[config.mk]
export PLATFORM = ihp-sg13g2
export DESIGN_NAME = bus_seq_serializer
export DESIGN_NICKNAME = d
export VERILOG_FILES = /design/src/rtl/bus_seq_serializer.sv
export SDC_FILE = /design/constraint.sdc
export NUM_CORES = 1
export LEC_CHECK = 0
export BUFFER_PORTS_ARGS = -buffer_cell sg13g2_buf_2
export CORE_AREA = 25 25 88 91
export CTS_CLUSTER_DIAMETER = 120
export DETAILED_ROUTE_END_ITERATION = 8
export DIE_AREA = 0 0 113 116
export PLACE_DENSITY = 0.85
export SKIP_CTS_REPAIR_TIMING = 1
export SKIP_LAST_GASP = 1
export SLEW_MARGIN = 20
export SYNTH_ARGS = -nofsm -noshare
export SYNTH_HDL_FRONTEND = slang
export SYNTH_SLANG_ARGS = --single-unit
[constraint.sdc]
create_clock -name aclk -period 0.9 [get_ports aclk]
set_input_delay 0 -clock aclk [delete_from_list [all_inputs] [get_ports aclk]]
set_output_delay 0 -clock aclk [all_outputs]
set_load 0.05 [all_outputs]
[src/rtl/bus_seq_serializer.sv]
// Bus word serializer: steps through NUM_INPUTS words of BUS_WIDTH bits,
// one word per select_line phase (MODE 0/1) or per fixed-length pulse (MODE 2).
// index and wrap are registered; y and y_valid are combinational views of them.
module bus_seq_serializer #(
  parameter int NUM_INPUTS  = 16,
  parameter int BUS_WIDTH   = 4,
  parameter int PULSE_WIDTH = 8,
  parameter int MODE        = 0,
  localparam int IDX_W      = (NUM_INPUTS > 1) ? $clog2(NUM_INPUTS) : 1,
  localparam int PW_W       = $clog2(PULSE_WIDTH + 1)
) (
  input  logic                                 aclk,
  input  logic                                 grst,
  input  logic [NUM_INPUTS-1:0][BUS_WIDTH-1:0] inputs,
  input  logic                                 select_line,
  input  logic                                 enable,
  input  logic                                 sync_clear,
  output logic [BUS_WIDTH-1:0]                 y,
  output logic                                 y_valid,
  output logic [IDX_W-1:0]                     index,
  output logic                                 wrap
);

  // Reject unsupported configurations at elaboration time.
  if ((MODE < 0) || (MODE > 2) || (NUM_INPUTS < 2) || (NUM_INPUTS > 1024) ||
      (BUS_WIDTH < 1) || (PULSE_WIDTH < 1) || (PULSE_WIDTH > 255)) begin : g_bad_param
    $error("bus_seq_serializer: illegal parameter combination");
  end

  logic                 sel_q;
  logic [PW_W-1:0]      pcnt_q, pcnt_d;
  logic [IDX_W-1:0]     index_q, index_d;
  logic                 wrap_q, wrap_d;
  logic                 rise_s, fall_s;
  logic                 valid_s, adv_s, last_s;

  // Phase edge detection and per-mode valid/advance decode.
  always_comb begin
    rise_s  = select_line & ~sel_q;
    fall_s  = ~select_line & sel_q;
    valid_s = 1'b0;
    adv_s   = 1'b0;
    case (MODE)
      0: begin
        valid_s = enable & select_line;
        adv_s   = enable & fall_s;
      end
      1: begin
        valid_s = enable & ~select_line;
        adv_s   = enable & rise_s;
      end
      2: begin
        valid_s = enable & (pcnt_q != {PW_W{1'b0}});
        adv_s   = enable & (pcnt_q == PW_W'(1));
      end
      default: begin
        valid_s = 1'b0;
        adv_s   = 1'b0;
      end
    endcase
  end

  // Pulse counter: starts only when idle, so a rise mid-pulse is dropped.
  always_comb begin
    pcnt_d = pcnt_q;
    if (sync_clear) begin
      pcnt_d = {PW_W{1'b0}};
    end else if ((MODE == 2) && enable) begin
      if (pcnt_q != {PW_W{1'b0}}) begin
        pcnt_d = pcnt_q - PW_W'(1);
      end else if (rise_s) begin
        pcnt_d = PW_W'(PULSE_WIDTH);
      end else begin
        pcnt_d = pcnt_q;
      end
    end else begin
      pcnt_d = pcnt_q;
    end
  end

  // Index advance with explicit wrap so non-power-of-two counts stay in range.
  always_comb begin
    last_s  = (index_q == IDX_W'(NUM_INPUTS - 1));
    index_d = index_q;
    wrap_d  = 1'b0;
    if (sync_clear) begin
      index_d = {IDX_W{1'b0}};
      wrap_d  = 1'b0;
    end else if (adv_s) begin
      index_d = last_s ? {IDX_W{1'b0}} : (index_q + IDX_W'(1));
      wrap_d  = last_s;
    end else begin
      index_d = index_q;
      wrap_d  = 1'b0;
    end
  end

  // State registers; sel_q tracks select_line every cycle, even when frozen.
  always_ff @(posedge aclk or posedge grst) begin
    if (grst) begin
      sel_q   <= 1'b0;
      pcnt_q  <= {PW_W{1'b0}};
      index_q <= {IDX_W{1'b0}};
      wrap_q  <= 1'b0;
    end else begin
      sel_q   <= select_line;
      pcnt_q  <= pcnt_d;
      index_q <= index_d;
      wrap_q  <= wrap_d;
    end
  end

  // Output word is the live input selected by the registered index.
  always_comb begin
    if (valid_s) begin
      y = inputs[index_q];
    end else begin
      y = {BUS_WIDTH{1'b0}};
    end
    y_valid = valid_s;
    index   = index_q;
    wrap    = wrap_q;
  end

endmodule

; ---- Word-level counts from Yosys, hierarchy flattened
; Index checks and enable logic that the tools add are counted.
[totals]
word_cells = 19
regBits = 6
[classes]
reduce_logical = 1
n_addsub = 1
mux = 8
bitwise = 4
eq_ne = 1
n_lt_le_gt_ge = 1
[ops]
columns = op, count
row1 = 4-bit two-way mux, 5
row2 = 4-bit binary-select mux with 4-bit select, 1
row3 = "4-bit by 5-bit less-than comparator with 1-bit output, second input constant", 1
row4 = "4-bit by 1-bit adder with 4-bit output, second input constant", 1
row5 = "4-bit == test, second input constant", 1
row6 = 1-bit AND, 3
row7 = 1-bit two-way mux, 2
row8 = 2-bit nonzero test, 1
row9 = 1-bit inverter, 1

; ---- Longest topological paths before layout
; Gate-level depths: netlist of run 1.
[depth]
depth_word = 5
depth_mapped = 6
depth_no_buf = 4

; ---- Worst setup path before layout of run 1
; Ideal clock, no wire load.
[synth_timing]
kind = flip-flop to output port
from = reg index_q[0], in the netlist index[0]
to = out y[0]
arrival_time_ns = 1.208
t_required_ns = 0.900
stages_incl_launch_ff = 7
setup_slack_ns = -0.308
n_path_buf = 2
path_cell_list = dfrbpq_1 -> buf_8 -> buf_16 -> mux4_1 -> nand2b_1 -> nand4_1 -> a21oi_1
[synth_between]
elab_chain_len = 3
[synth_rtl]
columns = element, line_no
row1 = "start, declared", 32  ; logic [IDX_W-1:0] index_q, index_d;
row2 = "start signal, assigned", 103  ; index_q <= {IDX_W{1'b0}};
row3 = "start signal, assigned", 108  ; index_q <= index_d;
row4 = 4-bit binary-select mux with 4-bit select, 116  ; y = inputs[index_q];
row5 = 4-bit two-way mux (not written as such), 116
row6 = 4-bit two-way mux, 115  ; if (valid_s) begin
row7 = "end, declared", 18  ; output logic [BUS_WIDTH-1:0] y,
; No other way between the ends. The select of a mux whose other input is x is not followed.

; ---- Final worst setup path of run 1
[layout_timing]
from = reg index_q[0], in the netlist index[0]
to = out y[1]
; Same word-level chain as after synthesis.

==> out/metrics.cfg, run 1 <==
[outcome]
status=finished, violations left
violations=negative setup slack

[sta]
drv_slew=0
fin_hold_ws_ns=0.178
drv_fanout=0
skew_ns=0.000692
final.setup.worst_slack_ns=-0.229
setup_violations=4
hold_viol_final=0
rsz0062_at_grt=true
maxSlewHeadroom=0.926
worstMarginPinSlew_ns=0.186
fmax_mhz=886
final.period_utilization=1.25
min_period_ns=1.13
tns_ns=-0.821

[die]
die_h_um=116
ioPinCount=79
die_w_um=113
num_tap_cells=0
rows=17
start_util=0.378
dieArea_um2=13100
coreArea_um2=4010

[pwr]
leakage_nw=121
pwr-share-seq=0.440
power.net_switching_w=0.000189
p_sw_frac=0.225
powerDensity_nw_per_um2=348
combinationalPowerShare=0.386
ir_worst_vdd_uv=3930
intPower_w=0.000653
fin_total_pwr_w=0.000842
pwr-share-clk=0.174

[critical_path]
ff2ff_path_depth=5
crit_chain=buf_8 -> mux4_1 -> mux2_1 -> o21ai_1 -> a21oi_2 -> buf_8
required_ns=0.90
critPathMaxStageDelay_ns=0.23
worst-setup-path-type=flip-flop to output pin
cp_common_cell=buf_8
arrival_ns=1.13
r2r-start=index[0]
timing.rr.end=index[1]
endpoint_kind=output pin
slowest_stage=dfrbpq_2
reg2reg_slack_ns=0.07
crit_path_start_kind=flip-flop
crit_fanout=7

[yosys]
synth_nets=143
synth_warnings=1
ys_types=21
synth_area_leaders=mux4_1 38%, dfrbpq_1 19%, buf_8 7.8%
yosys.area.top_type=mux4_1
ys_ff_latch=6
syn_avg_cell_area_um2=20.5
yosysSeqAreaShare=0.194
synth_area_um2=1520
post-synth-top-area-fraction=0.377
syn-instance-count=74

[clocking]
cts-root-buf=buf_2
cts_tree=built
clkTransAtPathRegs_ns=0.04
htree_levels=1
cts.sink_count=6
clock_path_buffers=2
cts_buffers=3
clkLatencyLatePin_ns=0.15

[drt]
routed_wl_um=5730
route.antenna.remaining_nets=0
dr.pass1.iters=4
vias=933
drc=0
via_per_inst=5.59
drt-wirelength-per-cell_um=34.3
drtIter0Drc=80

[flow_run]
maxCapViolCount=0

[global_routing]
track_usage=0.0593
grt_pass1_wl_um=7930
use_metal4=0
top_usage_layer=Metal2
grt_pass1_vias=1003
antenna_found_initial=0
grt_max_degree=9
grt_use_metal2=0.150
grt-ovfl-total=0
use_metal3=0.0924

[placed_design]
place_ws_ns=-0.0810
hpwl_um=5040
routabilityCongestion=0.602
portBuffers=78

[finish]
fin_nets=237
drive_gt1_frac=0.611
syn_to_final_growth_pct=59.8
diodes=0
nFillCells=212

[hold_path]
hold_class=input pin to flip-flop
hold_start=enable
whs_endpoint=wrap
hold_path_depth=4

==> cell usage after synthesis <==
cell,count
mux4_1,15
dfrbpq_1,6
nand2_1,6
buf_8,5
inv_1,5
nand2b_1,5
nand4_1,4
nor2_1,4
xnor2_1,4
a21oi_1,3
mux2_1,3
mux2_2,2
nor3_1,2
o21ai_1,2
or3_1,2
and2_1,1
buf_16,1
buf_4,1
nand3b_1,1
nor4_1,1
or2_1,1
==> area by class of cell <==
| cell class | instances | area, um^2 | share of cell area |
|---|---|---|---|
| multi-input combinational | 56 | 1050 | 0.433 |
| clock buffer | 4 | 34.5 | 0.0142 |
| sequential | 6 | 299 | 0.124 |
| timing repair buffer | 96 | 1010 | 0.417 |
| inverter | 5 | 29.0 | 0.0120 |
==> worst max-delay path: cells and delay by family (launching register included) <==
kind | cells | cell delay [ns]
buf+inv | 2 | 0.21
mux | 2 | 0.35
compound gates | 2 | 0.18
flops | 1 | 0.23
==> worst max-delay path by stage <==
stage | slack, ns | startpoint | end
detailed placement | -0.08 | index[0] | y[1]
CTS | -0.27 | index[0] | y[1]
global route | -0.29 | index[0] | y[1]
finish | -0.23 | index[0] | y[1]
global placement | -0.05 | index[0] | y[1]
floorplan | -0.12 | index[0] | y[0]
==> cells in the final DEF (no fill, tap or decap), types with 2 or more instances in the layout <==
cell type	Yosys	final
buf_2	0	80
mux4_1	15	15
buf_8	5	9
buf_1	0	8
nand2_1	6	6
nand2b_1	5	5
inv_1	5	4
xnor2_1	4	4
nor2_1	4	4
nand4_1	4	4
mux2_1	3	3
a21oi_2	0	3
dfrbpq_2	0	3
dfrbpq_1	6	3
nor3_2	0	2
o21ai_1	2	2
mux2_2	2	2
or3_1	2	2
dlygate4sd3_1	0	2
==> state kept, by name, summed over array words and instances, names as in the netlist <==
signal,cells
index,4
sel_q,1
wrap,1
==> stage by stage <==
| stage | cells | cell area, um^2 | utilization |
|---|---|---|---|
| finish | 167 | 2420 | 0.604 |
| global route | 167 | 2420 | 0.604 |
| CTS | 162 | 2320 | 0.577 |
| detailed placement | 158 | 2280 | 0.569 |
| global placement | 158 | 2280 | 0.569 |
| floorplan | 74 | 1550 | - |
==> layer usage <==
metal,share of wire,up-vias,wire (um)
Metal3,0.44,14,2520
Metal5,0,-,0
Metal1,-,490,-
Metal4,0.011,0,64
Metal2,0.55,429,3150
==> power groups by stage <==
stage	logic, W	registers, W	clock network, W
2_1_floorplan	0.000177	0.000377	0
3_3_place_gp	0.000294	0.000375	0
3_5_place_dp	0.000304	0.000375	0
4_1_cts	0.000305	0.000370	0.000152
5_1_grt	0.000343	0.000370	0.000166
6_report	0.000325	0.000370	0.000147
==> cell families (layout without fill, tap and decap cells) <==
group | after synthesis | count (layout) | synth area share
and+or+nand+nor | 27 | 27 | 0.163
muxes | 20 | 20 | 0.440
buffers and inverters | 12 | 105 | 0.135
DFF | 6 | 6 | 0.194
AOI/OAI and AO/OA | 5 | 5 | 0.0299
xor gates and xnor gates | 4 | 4 | 0.0383
Note: power is estimated with default switching activity, not from simulation.
==> run 2: changes to the inputs <==
--- a/config.mk
+++ b/config.mk
@@ -6,10 +6,11 @@
 export NUM_CORES = 1
 export LEC_CHECK = 0
 export BUFFER_PORTS_ARGS = -buffer_cell sg13g2_buf_2
-export CORE_AREA = 25 25 88 91
+export CORE_AREA = 35 35 98 101
 export CTS_CLUSTER_DIAMETER = 120
+export CTS_CLUSTER_SIZE = 5
 export DETAILED_ROUTE_END_ITERATION = 8
-export DIE_AREA = 0 0 113 116
+export DIE_AREA = 0 0 133 136
 export PLACE_DENSITY = 0.85
 export SKIP_CTS_REPAIR_TIMING = 1
 export SKIP_LAST_GASP = 1
==> out/metrics.cfg, run 2 (same netlist as run 1, synthesis figures left out) <==
[die]
num_tap_cells=0
die_w_um=133
ioPinCount=79
start_util=0.398
dieArea_um2=18100
rows=16
die_h_um=136
coreArea_um2=3800

[critical_path]
cp_common_cell=buf_8
required_ns=0.90
arrival_ns=1.18
crit_chain=buf_8 -> mux4_1 -> mux2_1 -> o21ai_1 -> a21oi_2 -> buf_8
worst-setup-path-type=flip-flop to output pin
crit_path_start_kind=flip-flop
endpoint_kind=output pin
crit_fanout=8
slowest_stage=mux4_1
critPathMaxStageDelay_ns=0.23

[pwr]
ir_worst_vdd_uv=1750
powerDensity_nw_per_um2=358
leakage_nw=111

[global_routing]
grt-ovfl-total=0
grt_max_degree=9
track_usage=0.0476
antenna_found_initial=0
grt_pass1_wl_um=8830
grt_pass1_vias=1021

[drt]
wl_metal4_um=41
via_per_inst=5.71
vias=937
drt-wirelength-per-cell_um=40.1
routed_wl_um=6580
drtIter0Drc=65
dr.pass1.iters=4
route.antenna.remaining_nets=0
wl_metal2_um=3100
drc=0
dr_wl_metal3_um=3440
top_layer_used=Metal4

[flow_run]
maxCapViolCount=0

[finish]
syn_to_final_growth_pct=56.2
fin_nets=234
drive_gt1_frac=0.610
largest_reg_flops=4
final_common_cell=buf_2
diodes=0
final_core_util=0.622
final_area_um2=2370
layout_common_cells=80 x buf_2, 15 x mux4_1, 7 x buf_1, 7 x buf_8, 6 x nand2_1

[placed_design]
routabilityCongestion=0.606
portBuffers=78
placed_cell_area_um2=2240
hpwl_um=5860

[sta]
drv_fanout=0
final.setup.worst_slack_ns=-0.280
fmax_mhz=848
min_period_ns=1.18
skew_ns=0.00158
setup_violations=4
maxSlewHeadroom=0.931
rsz0062_at_grt=true
drv_slew=0
final.period_utilization=1.31
worstMarginPinSlew_ns=0.173
hold_viol_final=0

[outcome]
violations=negative setup slack
status=finished, violations left

[clocking]
clkTransAtPathRegs_ns=0.05
cts_tree=built
htree_levels=1
cts-root-buf=buf_2
cts.sink_count=6
cts_buffers=3
clkLatencyLatePin_ns=0.15
clock_path_buffers=2

[hold_path]
hold_class=input pin to flip-flop

## run 2: per-stage QoR
step / instances / worst slack [ns] / TNS (ns) / total power [W] / hold WS [ns]
finish: 164 / -0.280 / -0.894 / 0.000846 / 0.156
global route: 164 / -0.313 / -1.08 / 0.000875 / 0.174
CTS: 161 / -0.263 / -0.923 / 0.000828 / -0.0629
detailed placement: 157 / -0.0900 / -0.227 / 0.000680 / 0.107
global placement: 157 / -0.0632 / -0.171 / 0.000669 / 0.104
floorplan: 74 / -0.123 / -0.391 / 0.000554 / 0.0322
## run 2: per-layer routing
| metal | GRT usage | up-vias |
|---|---|---|
| Metal1 | - | 481 |
| Metal2 | 0.104 | 447 |
| Metal3 | 0.0877 | 9 |
| Metal4 | 0 | 0 |
| Metal5 | 0 | - |
## run 2: critical path: cells and delay by family, from the launching register on
kind                   cells  cell delay, ns
muxes                      2            0.38
DFF                        1            0.22
buffers and inverters      2            0.22
AOI/OAI and AO/OA          2            0.21
## run 2: final timing paths
kind,cells after the start,endpoint,slack (ns),start
min reg2reg,2,wrap,0.41,index[1]
max reg2reg,5,index[3],0.11,index[2]
max in group asynchronous,2,index[2],0.70,grst
min in group asynchronous,2,sel_q,0.18,grst
max,6,y[1],-0.28,index[0]
min,5,index[3],0.16,enable
## run 2: layout make-up
type,count,area [um^2]
clock buffers,4,34.5
multi-input cells,56,1050
flip-flops and latches,6,299
repair buffers,93,954
inverters,5,29.0
fillers,194,1440
## run 2: where the power goes
part | switching, W | internal [W]
Clock | 0.0000727 | 0.0000781
Sequential | 0.00000381 | 0.000365
Combinational | 0.000117 | 0.000208
==> run 3: changes to the inputs <==
--- a/config.mk
+++ b/config.mk
@@ -11,7 +11,8 @@
 export CTS_CLUSTER_SIZE = 5
 export DETAILED_ROUTE_END_ITERATION = 8
 export DIE_AREA = 0 0 133 136
-export PLACE_DENSITY = 0.85
+export PLACE_DENSITY_LB_ADDON = 0.2
+export REMOVE_ABC_BUFFERS = 1
 export SKIP_CTS_REPAIR_TIMING = 1
 export SKIP_LAST_GASP = 1
 export SLEW_MARGIN = 20
==> out/metrics.cfg, run 3 (same netlist as run 1, synthesis figures left out) <==
[sta]
setup_violations=5
final.setup.worst_slack_ns=-0.213
drv_fanout=0
skew_ns=0.00470
hold_viol_final=0
drv_slew=0
fmax_mhz=899
min_period_ns=1.11
rsz0062_at_grt=true
maxSlewHeadroom=0.910
worstMarginPinSlew_ns=0.227
final.period_utilization=1.24

[die]
die_h_um=136
start_util=0.398
die_w_um=133
num_tap_cells=0
coreArea_um2=3800
rows=16
dieArea_um2=18100
ioPinCount=79

[placed_design]
portBuffers=78
placed_cell_area_um2=2180
place_ws_ns=-0.121
routabilityCongestion=0.583
hpwl_um=5510

[finish]
layout_common_cells=81 x buf_2, 15 x mux4_1, 6 x nand2_1
drive_gt1_frac=0.599
nFillCells=224
fin_nets=233
largest_reg_flops=4
final_area_um2=2320
final_common_cell=buf_2
diodes=0
syn_to_final_growth_pct=53.2

[clocking]
cts-root-buf=buf_2
cts.sink_count=6
clock_path_buffers=2
clkTransAtPathRegs_ns=0.04
cts_buffers=3
htree_levels=1
cts_tree=built
clkLatencyLatePin_ns=0.15

[critical_path]
crit_fanout=7
crit_path_start_kind=flip-flop
worst-setup-path-type=flip-flop to output pin
endpoint_kind=output pin
arrival_ns=1.11
required_ns=0.90

[drt]
vias=867
dr_wl_metal3_um=2860
drt-wirelength-per-cell_um=37.8
wl_metal2_um=3170
drtIter0Drc=56
route.antenna.remaining_nets=0
wl_metal4_um=91
drc=0
dr.pass1.iters=4
via_per_inst=5.35
routed_wl_um=6120

[flow_run]
maxCapViolCount=0

[pwr]
powerDensity_nw_per_um2=347
combinationalPowerShare=0.382
power.net_switching_w=0.000172
pwr-share-clk=0.158
leakage_nw=107
ir_worst_vdd_uv=1260
p_sw_frac=0.214
intPower_w=0.000632
fin_total_pwr_w=0.000805
pwr-share-seq=0.460

[global_routing]
grt_max_degree=9
grt-ovfl-total=0
grt_pass1_wl_um=7830
grt_pass1_vias=933
antenna_found_initial=0
track_usage=0.0427

[hold_path]
hold_class=input pin to flip-flop

[outcome]
status=finished, violations left
violations=negative setup slack

==> run 3: cell count changes in the layout (fill, tap and decap cells not counted), moves of 2 or more <==
cell / before / now
a21oi_1: 0 / 2
a21oi_2: 3 / 1
buf_1: 7 / 5
buf_4: 1 / 3
buf_8: 7 / 5
==> run 3: worst paths after layout <==
check	start	end	slack, ns	cells past startpoint
max	index[0]	y[3]	-0.21	6
min	sync_clear	index[2]	0.01	2
max reg2reg	index[0]	index[1]	-0.02	5
min reg2reg	index[3]	wrap	0.41	2
max in group asynchronous	grst	index[3]	0.69	2
min in group asynchronous	grst	index[0]	0.19	2
==> run 3: critical path: stages (launching register included) <==
cell and delay (ns):
dfrbpq_2 0.22, buf_8 0.10, mux2_2 0.14, or3_1 0.08, nand4_1 0.14, a21oi_1 0.12, buf_4 0.16
==> run 3: metal layers <==
metal	share of wire	GRT usage
Metal2	0.52	0.0999
Metal3	0.47	0.0739
Metal4	0.015	0
Metal5	0	0
==> run 3: layout make-up <==
class                   count  area, um^2  area share
inverters                   5        27.2      0.0117
repair buffers             92         922       0.397
clock buffers               3        27.2      0.0117
flip-flops and latches      6         298       0.128
multi-input cells          56        1050       0.451
==> run 3: power by group through the flow <==
stage	clock (W)	sequential [W]	combinational [W]
3_5_place_dp	0	0.000372	0.000288
6_report	0.000127	0.000370	0.000308
2_1_floorplan	0	0.000391	0.000141
4_1_cts	0.000131	0.000368	0.000288
3_3_place_gp	0	0.000372	0.000281
5_1_grt	0.000143	0.000370	0.000324
==> run 3: per-stage QoR <==
step | instances | hold slack (ns) | setup TNS, ns | util
after CTS | 160 | -0.0526 | -1.31 | 0.579
after detailed placement | 157 | 0.108 | -0.563 | 0.572
after global placement | 157 | 0.103 | -0.405 | 0.572
final | 162 | 0.0110 | -0.782 | 0.610
after global routing | 162 | 0.0158 | -1.15 | 0.610
after floorplan | 67 | 0.0322 | -4.82 | -
